### src/rtl/result_serializer_if.sv
// Handshake and result-bus bundle between a compressor harness and the serializer.
interface result_serializer_if #(
  parameter int WIDTH = 58
);
  logic             start;
  logic [WIDTH-1:0] dst;
  logic             sout;
  logic             sout_valid;
  logic             sout_ready;
  logic             busy;
  logic             done;

  modport master (
    output start, dst, sout_ready,
    input  sout, sout_valid, busy, done
  );

  modport slave (
    input  start, dst, sout_ready,
    output sout, sout_valid, busy, done
  );
endinterface

### src/rtl/result_serializer.sv
// Captures a wide result bus after a settle delay and streams it LSB-first.
// RESULT_SERIALIZER_PARITY_EN appends an even-parity beat to each frame.
module result_serializer #(
  parameter int WIDTH  = 58,
  parameter int SETTLE = 2,
  parameter int CNT_W  = 6
) (
  input logic          clk,
  input logic          rst,
  result_serializer_if.slave io
);

  localparam logic [7:0] SETTLE_M1 =
    (SETTLE == 0) ? 8'd0 : 8'(SETTLE - 1);
  localparam logic [CNT_W-1:0] LAST = CNT_W'(WIDTH - 1);

  typedef enum logic [2:0] {
    S_IDLE,
    S_SETTLE,
    S_SHIFT,
`ifdef RESULT_SERIALIZER_PARITY_EN
    S_PARITY,
`endif
    S_DONE
  } state_t;

  state_t           state_q;
  logic [7:0]       dly_q;
  logic [WIDTH-1:0] shreg_q;
  logic [CNT_W-1:0] bitcnt_q;
  logic             sout_q;
  logic             valid_q;
  logic             busy_q;
  logic             done_q;
`ifdef RESULT_SERIALIZER_PARITY_EN
  logic             par_q;
`endif

  logic             accept;
  logic             capture;
  logic [WIDTH-1:0] shreg_d;

  assign accept  = valid_q & io.sout_ready;
  assign shreg_d = shreg_q >> 1;
  assign capture =
    ((state_q == S_IDLE) && io.start && (SETTLE == 0)) ||
    ((state_q == S_SETTLE) && (dly_q == 8'd0));

  assign io.sout       = sout_q;
  assign io.sout_valid = valid_q;
  assign io.busy       = busy_q;
  assign io.done       = done_q;

  always_ff @(posedge clk or posedge rst) begin
    if (rst) begin
      state_q  <= S_IDLE;
      dly_q    <= '0;
      shreg_q  <= '0;
      bitcnt_q <= '0;
      sout_q   <= 1'b0;
      valid_q  <= 1'b0;
      busy_q   <= 1'b0;
      done_q   <= 1'b0;
`ifdef RESULT_SERIALIZER_PARITY_EN
      par_q    <= 1'b0;
`endif
    end else begin
      done_q <= 1'b0;
      unique case (state_q)
        S_IDLE: begin
          if (io.start) begin
            busy_q  <= 1'b1;
            state_q <= S_SETTLE;
            dly_q   <= SETTLE_M1;
          end
        end
        S_SETTLE: begin
          dly_q <= dly_q - 8'd1;
        end
        S_SHIFT: begin
          if (accept) begin
            shreg_q  <= shreg_d;
            bitcnt_q <= bitcnt_q + CNT_W'(1);
            sout_q   <= shreg_d[0];
`ifdef RESULT_SERIALIZER_PARITY_EN
            par_q    <= par_q ^ shreg_q[0];
            if (bitcnt_q == LAST) begin
              state_q <= S_PARITY;
              sout_q  <= par_q ^ shreg_q[0];
            end
`else
            if (bitcnt_q == LAST) begin
              state_q <= S_DONE;
              sout_q  <= 1'b0;
              valid_q <= 1'b0;
              done_q  <= 1'b1;
            end
`endif
          end
        end
`ifdef RESULT_SERIALIZER_PARITY_EN
        S_PARITY: begin
          if (accept) begin
            state_q <= S_DONE;
            sout_q  <= 1'b0;
            valid_q <= 1'b0;
            done_q  <= 1'b1;
          end
        end
`endif
        S_DONE: begin
          state_q <= S_IDLE;
          busy_q  <= 1'b0;
        end
        default: state_q <= S_IDLE;
      endcase
      // capture overrides the IDLE/SETTLE transitions above
      if (capture) begin
        state_q  <= S_SHIFT;
        shreg_q  <= io.dst;
        bitcnt_q <= '0;
        sout_q   <= io.dst[0];
        valid_q  <= 1'b1;
`ifdef RESULT_SERIALIZER_PARITY_EN
        par_q    <= 1'b0;
`endif
      end
    end
  end

endmodule

### src/flat_wrapper.sv
// flat-port wrapper written by rule: the top's interface ports become plain ports
module result_serializer_flat 
#(
  parameter int WIDTH  = 58,
  parameter int SETTLE = 2,
  parameter int CNT_W  = 6
)
  (clk, rst, io_start, io_dst, io_sout_ready, io_sout, io_sout_valid, io_busy, io_done);
  result_serializer_if #(.WIDTH(WIDTH)) io_i ();
  input logic clk;
  input logic rst;
  input wire logic [$bits(io_i.start)-1:0] io_start;
  input wire logic [$bits(io_i.dst)-1:0] io_dst;
  input wire logic [$bits(io_i.sout_ready)-1:0] io_sout_ready;
  output wire logic [$bits(io_i.sout)-1:0] io_sout;
  output wire logic [$bits(io_i.sout_valid)-1:0] io_sout_valid;
  output wire logic [$bits(io_i.busy)-1:0] io_busy;
  output wire logic [$bits(io_i.done)-1:0] io_done;
  assign io_i.start = io_start;
  assign io_i.dst = io_dst;
  assign io_i.sout_ready = io_sout_ready;
  assign io_sout = io_i.sout;
  assign io_sout_valid = io_i.sout_valid;
  assign io_busy = io_i.busy;
  assign io_done = io_i.done;
  result_serializer #(.WIDTH(WIDTH), .SETTLE(SETTLE), .CNT_W(CNT_W)) u_core (.clk(clk), .rst(rst), .io(io_i));
endmodule
### config.mk
export PLATFORM = ihp-sg13g2
export DESIGN_NAME = result_serializer_flat
export DESIGN_NICKNAME = d
export VERILOG_FILES = /design/src/rtl/result_serializer_if.sv /design/src/rtl/result_serializer.sv /design/src/flat_wrapper.sv
export SDC_FILE = /design/constraint.sdc
export NUM_CORES = 1
export LEC_CHECK = 0
export BUFFER_PORTS_ARGS = -buffer_cell sg13g2_buf_2
export CAP_MARGIN = 15
export CORE_ASPECT_RATIO = 0.9
export CORE_MARGIN = 17
export CORE_UTILIZATION = 45
export CTS_CLUSTER_DIAMETER = 80
export DETAILED_ROUTE_END_ITERATION = 8
export HOLD_SLACK_MARGIN = 0.02
export PLACE_DENSITY = 0.72
export SETUP_SLACK_MARGIN = 0.15
export SYNTH_ARGS = -nofsm -noshare
export SYNTH_HDL_FRONTEND = slang
export SYNTH_SLANG_ARGS = --single-unit
### constraint.sdc
create_clock -name clk -period 2.09 [get_ports clk]
set_input_delay 0.1045 -clock clk [delete_from_list [all_inputs] [get_ports clk]]
set_output_delay 0.1045 -clock clk [all_outputs]
set_load 0.05 [all_outputs]
==> results by stage, run 1 <==
Run status:
- The run finished, with violations left.
- The checks that failed: max-fanout violations.

Synth:
- The area share of the largest cell type after synthesis is between 50% and 60%.
- Counting instances in the post-synthesis netlist gives the leading cell types as 113 x sg13g2_mux2_1, 77 x sg13g2_dfrbpq_1, 12 x sg13g2_o21ai_1.
- The xor/xnor cell area share of the yosys netlist is about 1.3%.
- The compound-cell area share of the yosys netlist is slightly below 3%.
- Measured against the total synthesized area, the mux share comes to 30.3%.
- The library cell occupying the most area in the post-synthesis netlist is sg13g2_dfrbpq_1.
- In the synthesized netlist, the number of instances is slightly below 300.
- Synthesis inferred 77 register bits.
- The most instantiated library cell after synthesis is sg13g2_mux2_1.
- The count of different cell masters after synthesis is 27.
- The synthesized netlist net count is 352.
- For this run, the number of Yosys warnings is 1.
- The synthesized netlist devotes 6.77% of its cell area to simple gates.
- The mapped cell area is 6760 sq um.
- Each instance of the synthesized netlist takes up on average approximately 23 sq um.
- The share of the yosys chip area belonging to registers is between 50% and 60%.
- Among all flip-flop cells after synthesis, the most frequent one is sg13g2_dfrbpq_1.
- The main combinational cell family by area after synthesis is multiplexers.
- Yosys attributes the largest share of cell area to sg13g2_dfrbpq_1 56%, sg13g2_mux2_1 30%, sg13g2_o21ai_1 1.6%, sg13g2_nand2_1 1.2%, sg13g2_buf_1 1.1%.

Worst setup path:
- STA classifies the critical path startpoint as a flop.
- The critical path starts at u_core.dly_q[0].
- The required time at the worst-slack endpoint is 2300 ps.
- The worst-case register-to-register setup slack is 530 ps.
- The startpoint identified for the worst register-to-register timing path is u_core.dly_q[0].
- The largest driver fanout on the critical path is 8.
- The worst setup path is of the flop to flop kind.
- For this run, the slowest stage of the critical path takes 380 ps.
- The slowest library cell on the worst path is sg13g2_nor4_2.
- Walking the worst path, the cells encountered are or4_1 > nor4_2 > buf_8 > buf_2 > mux2_1.
- The data arrival time of the critical path is 1770 ps.
- The critical path capture point type is a flop.

Global route:
- The overall track demand over capacity in global routing is 6.76%.
- The initial antenna violation count came to 0.
- The largest net degree at the start of global routing is 17.
- The leftover overflow at the end of global routing is 0.
- The number of global-route vias before repair was 2917.
- The wire length of the first global-routing pass is 18.5 mm.

Clock tree:
- The buffer depth of the longest clock path is 2.
- Buffers inserted during clock tree synthesis total 17.
- The clock drives 77 sinks.
- The clock slew seen by the registers of the worst setup and hold paths is 30 ps.
- The cell chosen for the clock root is sg13g2_buf_4.
- The post-CTS setup buffer count is 0.
- The clock tree from TritonCTS is done.
- The H-tree generated during clock tree synthesis spans 4 levels.
- The worst-skew pair later-pin latency is 330 ps.

Finish:
- Summing all multi-input logic gate instances after layout gives 2800 sq um.
- The number of antenna cells inserted is 0.
- The filler-free cell count of the finished design is 455.
- The post-route netlist has 20.4% of its cells at a drive strength greater than 1.
- The final-stage net count is 516.
- Once layout is complete, the utilization of the core stands at a little over 60%.
- From synthesis to final layout, the design area changed by 31.5%.
- The total of fill cells in the finished design is 670.
- The area taken by flip-flops and latches is between 3000 and 4000 sq um.

STA:
- The largest clock skew in the final design is 4.12 ps.
- The minimum clock period is 1560 ps.
- The final max-slew violation count is 0.
- After layout, the worst setup slack is between 500 and 600 ps.
- The final number of hold-violating endpoints was 0.
- The maximum frequency from static timing analysis is roughly 0.64 GHz.
- Across all hold checks on the routed design, the worst slack comes to 122 ps.
- For the pin with the worst max-slew slack, the measured transition is around 390 ps.
- The fraction of the cycle the final worst path needs is 74.6%.
- The aggregate negative setup slack is 0 ps.
- The number of max-fanout violations in the final report came to 1.
- Headroom to the max-slew limit came out at 84.6%.
- The final number of setup-violating endpoints is 0.
- Setup repair after global routing left no endpoint under its margin.

Power:
- In this run the static leakage power is 437 nW.
- The total power divided by cell area is 597 nW/um^2.
- The peak supply drop is between 5 and 6 mV.

Placed design:
- The number of placed instances, taps included, is 376.
- The routability-driven placement congestion ratio is 0.493.
- Buffers placed on the I/O ports in this run total 65.
- Before CTS, the worst setup slack after placement is between 500 and 600 ps.
- Summed over all nets, the half-perimeter wirelength after detailed placement is 8.48 mm.

Floorplanning:
- The total number of tap cells is 0.
- The horizontal die dimension is roughly 160 um.
- The starting density of the core is 46.3%.
- The die area is about 25000 sq um.
- The total number of placement rows is 30.
- The area of the core region is approximately 15000 sq um.
- The vertical die dimension is 150 um.
- The number of primary I/O pins is 66.

Drt:
- After detailed routing, the number of remaining DRC violations is 0.
- The count of nets left with antenna violations after detail routing is 0.
- For this block, the initial DRC count from the detailed router was roughly 150.
- After detailed routing, the average wire length per cell comes to around 26 um.
- The first TritonRoute pass finished after 4 iterations.
- The final wirelength is 11.7 mm.
- The overall via count from detail_route is 2637.
- The detail-routed via count per cell is 5.80.

Run:
- The number of maximum-capacitance constraint violations is 0.

Hold path:
- The tightest min-delay check is of the input port to async pin type.
[worst paths after layout]
check,endpoint,depth (start not counted)
max in group asynchronous,u_core.shreg_q[56],5
max,u_core.shreg_q[10],5
max reg2reg,u_core.shreg_q[10],5
min,u_core.shreg_q[26],2
min reg2reg,u_core.dly_q[3],2
min in group clk,u_core.bitcnt_q[1],5
[sequential cells by signal (all words and copies together) (netlist names)]
register / flops
u_core.io.sout: 1
u_core.shreg_q: 57
u_core.io.done: 1
u_core.bitcnt_q: 6
u_core.io.busy: 1
u_core.state_q: 2
u_core.dly_q: 8
u_core.io.sout_valid: 1
[per-stage QoR]
stage	power, mW	cell area (sq um)
6_report	5.31	8890
4_1_cts	5.34	8890
3_5_place_dp	4.30	7520
3_3_place_gp	4.26	7520
5_1_grt	5.57	8890
2_1_floorplan	4.02	6760
[what timing repair did]
action | 4_1_cts | 5_1_grt
resized for setup | 0 | 0
hold buffers | 59 | 0
endpoints found under the hold margin | 59 | 0
[worst max-delay path, delay by kind of cell (launching register included)]
family        cells  cell delay [ps]
buf+inv           2              330
flops             1              230
mux               1              190
simple gates      2              690
[layer usage]
layer   wire length, um  up-vias  part of all wire (%)  global-route usage [%]
Metal3             4930       38                    42                    10.3
Metal1                -     1419                     -                       -
Metal4              319        0                   2.7                   0.190
Metal2             6460     1180                    55                    17.5
Metal5                0        -                     0                       0
[area by class of cell]
| type | count | share of cell area, % |
|---|---|---|
| clock inverters | 3 | 0.184 |
| clock buffers | 17 | 4.41 |
| repair buffers | 162 | 21.0 |
| multi-input cells | 188 | 31.5 |
| inverters | 8 | 0.490 |
| flip-flops and latches | 77 | 42.4 |
[cells by family after synthesis]
| group | count (synthesis) |
|---|---|
| compound gates | 20 |
| xor+xnor | 6 |
| buf+inv | 25 |
| flops | 77 |
| mux | 113 |
| simple gates | 49 |
[power by group]
part	switching, mW	internal [mW]
Combinational	0.431	0.795
Clock	0.375	0.581
Sequential	0.247	2.88
Total	1.05	4.26
[layout by cell type, fill, tap and decap left out, types with 3 or more instances in the layout]
| cell type | Yosys | final |
|---|---|---|
| sg13g2_a21o_1 | 3 | 3 |
| sg13g2_and2_1 | 3 | 3 |
| sg13g2_buf_1 | 10 | 28 |
| sg13g2_buf_2 | 5 | 73 |
| sg13g2_buf_8 | 0 | 17 |
| sg13g2_dfrbpq_1 | 77 | 77 |
| sg13g2_dlygate4sd3_1 | 0 | 59 |
| sg13g2_inv_1 | 8 | 11 |
| sg13g2_mux2_1 | 113 | 113 |
| sg13g2_nand2_1 | 11 | 11 |
| sg13g2_nand2b_1 | 3 | 3 |
| sg13g2_nand3_1 | 6 | 6 |
| sg13g2_nor2_1 | 8 | 8 |
| sg13g2_nor3_1 | 3 | 3 |
| sg13g2_nor4_1 | 4 | 4 |
| sg13g2_o21ai_1 | 12 | 12 |
| sg13g2_or3_1 | 3 | 3 |
| sg13g2_xnor2_1 | 4 | 4 |
Power figures use the tool's default switching activity.
==> run 2: changes to the inputs <==
==> constraint.sdc (replaced) <==
create_clock -name clk -period 1.6 [get_ports clk]
set_input_delay 0.08 -clock clk [delete_from_list [all_inputs] [get_ports clk]]
set_output_delay 0.08 -clock clk [all_outputs]
set_load 0.05 [all_outputs]
==> run 2 against run 1 <==
  * Critical endpoint is now u_core.shreg_q[46]
  * Clock-buffer cell count unchanged
  * Register-to-register slack worse by 300 ps
  * The flow still finishes with violations (max-fanout violations)
  * Power up 31%
==> results by stage, run 2 (same netlist as run 1, synthesis figures left out) <==
Finish:
- The final-stage net count is 526 (was 516).
- The most frequent standard cell in the layout excluding fill and tap cells is sg13g2_mux2_1 (unchanged).
- The share of the core filled with cells is 61.3% (was 60.9%).
- The post-route cell area came to 8940 sq um (was 8890 sq um).
- The most flop-heavy register is u_core.shreg_q (unchanged).
- Leading registers by flop count: u_core.shreg_q: 57 flops, u_core.dly_q: 8 flops, u_core.bitcnt_q: 6 flops (unchanged).
- The filler-free cell count of the finished design is 465 (was 455).
- The fraction of layout instances using a drive strength above 1 was 20.0% (was 20.4%).
- The total of fill cells in the finished design is 683 (was 670).
- The number of antenna cells inserted is 0 (unchanged).
- The number of flip-flops in the largest register is 57 (unchanged).
- The area overhead of the layout relative to synthesis is 32.3% (was 31.5%).
- Highest-count cells in the layout ignoring fill and taps: 113 x sg13g2_mux2_1, 77 x sg13g2_dfrbpq_1, 74 x sg13g2_buf_2, 59 x sg13g2_dlygate4sd3_1, 39 x sg13g2_buf_1 (was 113 x sg13g2_mux2_1, 77 x sg13g2_dfrbpq_1, 73 x sg13g2_buf_2, 59 x sg13g2_dlygate4sd3_1, 28 x sg13g2_buf_1).

Drt:
- The final wirelength is 11.6 mm (was 11.7 mm).
- The DRC violation count after routing is 0 (unchanged).
- The number of DRC violations after detailed-routing iteration 0 came to 132 (was 151).
- The iteration count of the initial detailed-routing pass came to 4 (unchanged).
- The per-cell routed wire length is 25.0 um (was 25.7 um).
- The overall via count from detail_route is 2653 (was 2637).
- The detail-routed via count per cell is 5.71 (was 5.80).
- The count of nets left with antenna violations after detail routing was 0 (unchanged).

STA:
- Setup repair after global routing missed its margin: no (unchanged).
- The aggregate negative setup slack is 0 ps (unchanged).
- The final worst hold slack is 107 ps (was 122 ps).
- The maximum frequency from static timing analysis is 0.728 GHz (was 0.642 GHz).
- The transition time at the pin with the least slew margin is 239 ps (was 387 ps).
- The fraction of the cycle the final worst path needs is 85.8% (was 74.6%).
- The largest clock skew in the final design came to 4.66 ps (was 4.12 ps).
- The final max-slew violation count is 0 (unchanged).
- The post-route worst setup slack was 227 ps (was 532 ps).
- The number of max-fanout violations in the final report was 1 (unchanged).
- The minimum clock period is 1370 ps (was 1560 ps).
- The final number of hold-violating endpoints is 0 (unchanged).
- The final number of setup-violating endpoints is 0 (unchanged).
- The worst max-slew margin expressed relative to the limit is 90.5% (was 84.6%).

Worst setup path:
- The startpoint of the most critical register-to-register path is u_core.dly_q[0] (unchanged).
- Cell-by-cell listing of the critical path: or4_1 > nor4_2 > buf_1 > buf_2 > mux2_1 (was or4_1 > nor4_2 > buf_8 > buf_2 > mux2_1).
- The length in cells of the worst reg-to-reg path is 5 (unchanged).
- The end of the worst register-to-register path is u_core.shreg_q[46] (was u_core.shreg_q[10]).
- The required time at the worst-slack endpoint is 1820 ps (was 2300 ps).
- The type of the setup path with the least slack is flop to flop (unchanged).
- The kind of launch point of the worst setup path is a flop (unchanged).
- The delay contributed by the slowest stage of the critical path is 290 ps (was 380 ps).
- The number of buffers and inverters on the critical path is 2 (unchanged).
- The slowest library cell on the worst path was sg13g2_or4_1 (was sg13g2_nor4_2).
- The largest driver fanout on the critical path is 8 (unchanged).
- The data arrival time of the critical path came to 1590 ps (was 1770 ps).
- The worst-case register-to-register setup slack is 230 ps (was 530 ps).
- The critical path capture point type is a flop (unchanged).
- The largest delay contributor family on the critical path is simple AND/OR/NAND/NOR gates (unchanged).

Clock tree:
- The cell chosen for the clock root is sg13g2_buf_4 (unchanged).
- The worst-skew pair later-pin latency came to 330 ps (about the same).
- The number of sinks handled by clock tree synthesis came to 77 (unchanged).
- The H-tree depth was 4 (unchanged).
- The buffer depth of the longest clock path is 2 (unchanged).
- The clock tree from TritonCTS is done (unchanged).
- The clock slew seen by the registers of the worst setup and hold paths is 30 ps (about the same).
- The clock buffer count from CTS is 17 (unchanged).

Hold path:
- The worst hold path passes through 5 cells.
- The sink of the worst hold path is u_core.bitcnt_q[1].
- The startpoint identified for the worst hold timing path is io_sout_ready.
- The type of the worst min-delay path is input port to flop (was input port to async pin).

Floorplanning:
- The number of primary I/O pins was 66 (unchanged).
- The total number of placement rows is 30 (unchanged).
- The vertical die dimension is 150 um (unchanged).
- The total number of tap cells is 0 (unchanged).
- The area of the core region is 14600 sq um (unchanged).
- The horizontal die dimension is 163 um (unchanged).
- The starting density of the core is 46.3% (unchanged).
- The die area is 24500 sq um (unchanged).

Global route:
- The leftover overflow at the end of global routing was 0 (unchanged).
- The number of global-route vias before repair is 2935 (was 2917).
- The wire length of the first global-routing pass is 18.5 mm (about the same).
- The initial antenna violation count came to 0 (unchanged).
- The largest net degree at the start of global routing is 17 (unchanged).
- The overall track demand over capacity in global routing was 6.72% (was 6.76%).

Power:
- The peak supply drop is 6.62 mV (was 5.17 mV).
- The total power divided by cell area was 777 nW/um^2 (was 597 nW/um^2).
- The overall power consumption is 6.95 mW (was 5.31 mW).
- The leakage power of the design came to 432 nW (was 437 nW).

Run status:
- Violated checks: max-fanout violations (unchanged).
- Result of the run: finished, violations left (unchanged).

Run:
- The number of maximum-capacitance constraint violations is 0 (unchanged).

Placed design:
- The count of buffers inserted at the top-level ports was 65 (unchanged).
- The area after detailed placement is 7540 sq um (was 7520 sq um).
- The detailed-placement wirelength estimate came to 8.42 mm (was 8.48 mm).
- The routability-driven placement congestion ratio is 0.499 (was 0.493).
- The instance count after placement with tap cells included is 383 (was 376).
- The worst slack after detailed placement is 153 ps (was 539 ps).
## run 2: cell types whose count changed in the layout (fill, tap and decap cells not counted)
cell / change
sg13g2_buf_8: -1
sg13g2_inv_1: -1
sg13g2_buf_2: +1
sg13g2_buf_4: -1
sg13g2_buf_1: +11
sg13g2_inv_2: +1
## run 2: what timing repair did
action	in CTS	in global routing
hold endpoints to repair	59	0
setup buffers	0	3
endpoints found under the setup margin	17	34
resized for setup	3	3
pin swaps	0	1
hold buffers	59	0
## run 2: final cells by class
type | count | area [sq um] | area share [%]
Sequential cell | 77 | 3770 | 42.2
Inverter | 8 | 45.4 | 0.507
Clock inverter | 3 | 16.3 | 0.183
Clock buffer | 17 | 392 | 4.38
Multi-Input combinational cell | 188 | 2800 | 31.3
Timing Repair Buffer | 172 | 1920 | 21.5
## run 2: worst max-delay path by stage
stage	start	to	slack, ps	depth (start not counted)
floorplan	u_core.io.sout_valid	u_core.shreg_q[21]	220	6
global placement	u_core.dly_q[0]	u_core.shreg_q[34]	180	5
detailed placement	u_core.dly_q[0]	u_core.shreg_q[11]	150	5
CTS	u_core.dly_q[0]	u_core.shreg_q[35]	150	5
global route	u_core.dly_q[0]	u_core.shreg_q[2]	160	5
finish	u_core.dly_q[0]	u_core.shreg_q[46]	230	5
## run 2: per-layer routing
layer	track usage, %	up-vias	part of all wire [%]	wire length (um)
Metal4	0.171	0	1.6	183
Metal2	17.5	1162	58	6700
Metal5	0	-	0	0
Metal1	-	1450	-	-
Metal3	10.1	41	41	4740
## run 2: worst min-delay path, cell delays in order
cell,delay (ps)
sg13g2_buf_2,60
sg13g2_and2_1,90
sg13g2_nand3_1,60
sg13g2_xor2_1,80
sg13g2_nor2_1,40
## run 2: where the power goes
part	internal, mW	switching (mW)
Clock	0.758	0.482
Combinational	1.05	0.577
Sequential	3.76	0.317
Total	5.57	1.38
==> run 3: changes to the inputs <==
--- a/config.mk
+++ b/config.mk
@@ -14,6 +14,7 @@
 export DETAILED_ROUTE_END_ITERATION = 8
 export HOLD_SLACK_MARGIN = 0.02
 export PLACE_DENSITY = 0.72
+export REMOVE_ABC_BUFFERS = 1
 export SETUP_SLACK_MARGIN = 0.15
 export SYNTH_ARGS = -nofsm -noshare
 export SYNTH_HDL_FRONTEND = slang
==> run 3 against run 2 <==
  * Clock-buffer cell count did not move
  * Critical endpoint is now u_core.shreg_q[52]
  * Combinational power barely moved
  * Worst hold slack got worse by 62 ps
  * The flow still finishes with violations (max-fanout violations)
  * First-iteration DRC count fell by 7.6%
  * Sequential share of layout area rose by 0.10 points
  * Fmax rose by 0.68%
  * Largest power group unchanged
  * Cell count fell by 1.1%
  * Power barely moved
  * Via count fell by 1.7%
  * Critical path type unchanged
==> results by stage, run 3 (same netlist as run 1, synthesis figures left out) <==
Finish:
- The area overhead of the layout relative to synthesis is 31.9% (was 32.3%).
- The most flop-heavy register is u_core.shreg_q (unchanged).
- The filler-free cell count of the finished design came to 460 (was 465).
- The post-route cell area came to 8920 sq um (was 8940 sq um).
- The number of antenna cells inserted is 0 (unchanged).
- The fraction of layout instances using a drive strength above 1 came to 21.7% (was 20.0%).
- Highest-count cells in the layout ignoring fill and taps: 113 x sg13g2_mux2_1, 81 x sg13g2_buf_2, 77 x sg13g2_dfrbpq_1, 59 x sg13g2_dlygate4sd3_1, 27 x sg13g2_buf_1 (was 113 x sg13g2_mux2_1, 77 x sg13g2_dfrbpq_1, 74 x sg13g2_buf_2, 59 x sg13g2_dlygate4sd3_1, 39 x sg13g2_buf_1).
- The number of flip-flops in the largest register came to 57 (unchanged).
- Leading registers by flop count: u_core.shreg_q: 57 flops, u_core.dly_q: 8 flops, u_core.bitcnt_q: 6 flops (unchanged).
- The most frequent standard cell in the layout excluding fill and tap cells is sg13g2_mux2_1 (unchanged).
- The share of the core filled with cells is 61.1% (was 61.3%).
- The final-stage net count is 521 (was 526).

Clock tree:
- The cell chosen for the clock root is sg13g2_buf_4 (unchanged).
- The H-tree depth is 4 (unchanged).
- The worst-skew pair later-pin latency is 330 ps (about the same).
- The number of sinks handled by clock tree synthesis is 77 (unchanged).
- The buffer depth of the longest clock path is 2 (unchanged).
- The clock tree from TritonCTS is done (unchanged).
- The clock slew seen by the registers of the worst setup and hold paths is 30 ps (about the same).
- The clock buffer count from CTS is 17 (unchanged).

Power:
- The total power divided by cell area is 779 nW/um^2 (was 777 nW/um^2).
- The overall power consumption came to 6.94 mW (was 6.95 mW).
- The share of total power in combinational logic is 23.2% (was 23.4%).
- The sequential share of power came to 58.8% (was 58.7%).
- The switching fraction of total power is 19.8% (about the same).
- The peak supply drop is 16.3 mV (was 6.62 mV).
- The leakage power of the design is 433 nW (was 432 nW).
- The switching power total came to 1.38 mW (about the same).
- The clock network power share is 18.0% (was 17.9%).
- The design internal power is 5.56 mW (was 5.57 mW).

Worst setup path:
- The largest driver fanout on the critical path is 8 (unchanged).
- The type of the setup path with the least slack is flop to flop (unchanged).
- The required time at the worst-slack endpoint is 1810 ps (was 1820 ps).
- The data arrival time of the critical path is 1580 ps (was 1590 ps).
- The kind of launch point of the worst setup path is a flop (unchanged).
- The startpoint of the most critical register-to-register path was u_core.dly_q[0] (unchanged).
- The end of the worst register-to-register path was u_core.shreg_q[52] (was u_core.shreg_q[46]).
- The worst-case register-to-register setup slack came to 240 ps (was 230 ps).
- The critical path capture point type is a flop (unchanged).
- The length in cells of the worst reg-to-reg path is 5 (unchanged).

Global route:
- The largest net degree at the start of global routing was 17 (unchanged).
- The wire length of the first global-routing pass is 18.6 mm (was 18.5 mm).
- The initial antenna violation count is 0 (unchanged).
- The number of global-route vias before repair is 2968 (was 2935).
- The leftover overflow at the end of global routing is 0 (unchanged).
- The overall track demand over capacity in global routing is 6.76% (was 6.72%).

Floorplanning:
- The horizontal die dimension was 163 um (unchanged).
- The area of the core region is 14600 sq um (unchanged).
- The number of primary I/O pins is 66 (unchanged).
- The vertical die dimension is 150 um (unchanged).
- The die area is 24500 sq um (unchanged).
- The total number of tap cells is 0 (unchanged).
- The starting density of the core is 46.3% (unchanged).
- The total number of placement rows was 30 (unchanged).

STA:
- The maximum frequency from static timing analysis is 0.733 GHz (was 0.728 GHz).
- The aggregate negative setup slack is 0 ps (unchanged).
- The number of max-fanout violations in the final report came to 1 (unchanged).
- The transition time at the pin with the least slew margin is 255 ps (was 239 ps).
- The fraction of the cycle the final worst path needs is 85.2% (was 85.8%).
- The final number of setup-violating endpoints is 0 (unchanged).
- The final max-slew violation count is 0 (unchanged).
- The final worst hold slack is 45.4 ps (was 107 ps).
- The worst max-slew margin expressed relative to the limit is 89.8% (was 90.5%).
- Setup repair after global routing missed its margin: no (unchanged).
- The largest clock skew in the final design is 6.67 ps (was 4.66 ps).
- The minimum clock period came to 1360 ps (was 1370 ps).
- The final number of hold-violating endpoints was 0 (unchanged).
- The post-route worst setup slack was 236 ps (was 227 ps).

Drt:
- The number of DRC violations after detailed-routing iteration 0 was 122 (was 132).
- The overall via count from detail_route was 2607 (was 2653).
- The final wirelength is 11.5 mm (was 11.6 mm).
- The detail-routed via count per cell is 5.67 (was 5.71).
- The length of routed Metal3 wiring is 4.87 mm (was 4.74 mm).
- The DRC violation count after routing is 0 (unchanged).
- The sum of routed wire segments on Metal2 was 6.47 mm (was 6.70 mm).
- The iteration count of the initial detailed-routing pass is 4 (unchanged).
- The total Metal4 wirelength after detailed routing is 198 um (was 183 um).
- The count of nets left with antenna violations after detail routing is 0 (unchanged).
- The per-cell routed wire length came to 25.1 um (was 25.0 um).

Hold path:
- The type of the worst min-delay path is input port to async pin (was input port to flop).

Placed design:
- The routability-driven placement congestion ratio came to 0.498 (was 0.499).
- The instance count after placement with tap cells included was 379 (was 383).
- The worst slack after detailed placement is 121 ps (was 153 ps).
- The area after detailed placement came to 7510 sq um (was 7540 sq um).
- The count of buffers inserted at the top-level ports is 65 (unchanged).
- The detailed-placement wirelength estimate came to 8.41 mm (was 8.42 mm).

Run status:
- Violated checks: max-fanout violations (unchanged).
- Result of the run: finished, violations left (unchanged).

Run:
- The number of maximum-capacitance constraint violations is 0 (unchanged).
## run 3: final cells by class
| class | instances | area (sq um) |
|---|---|---|
| multi-input combinational | 188 | 2800 |
| clock buffer | 17 | 392 |
| timing repair buffer | 167 | 1890 |
| inverter | 8 | 43.5 |
| sequential | 77 | 3770 |
| fill | 692 | 5670 |
| clock inverter | 3 | 16.3 |
## run 3: worst max path at each step
stage	startpoint	end	slack [ps]	cells past startpoint
after global placement	u_core.io.sout_valid	u_core.shreg_q[45]	150	6
after detailed placement	u_core.dly_q[0]	u_core.shreg_q[5]	120	5
final	u_core.dly_q[0]	u_core.shreg_q[52]	240	5
after global routing	u_core.dly_q[0]	u_core.shreg_q[14]	160	5
after floorplan	u_core.dly_q[0]	u_core.io.sout	-1470	3
after CTS	u_core.io.sout_valid	u_core.shreg_q[8]	150	6
## run 3: layer usage
layer,track usage [%],part of all wire [%]
Metal2,16.9,56
Metal3,10.7,42
Metal4,0.209,1.7
Metal5,0,0
## run 3: timing repair
action | CTS | global route
gates resized for setup | 2 | 11
hold endpoints to repair | 59 | 0
setup buffers | 0 | 2
pin swaps | 0 | 1
setup endpoints to repair | 11 | 51
hold buffers | 59 | 0
## run 3: critical path, cell delays in order, from the launching register on
cell and delay [ps]:
sg13g2_dfrbpq_1 220, sg13g2_or4_1 250, sg13g2_nor4_2 200, sg13g2_buf_1 190, sg13g2_buf_2 190, sg13g2_mux2_1 190
## run 3: power groups by stage
stage | clock network [mW] | logic [mW] | registers (mW)
after floorplan | 0 | 1.26 | 4.06
after global placement | 0 | 1.45 | 4.09
after detailed placement | 0 | 1.50 | 4.11
after CTS | 1.29 | 1.60 | 4.09
after global routing | 1.36 | 1.77 | 4.16
final | 1.25 | 1.61 | 4.08
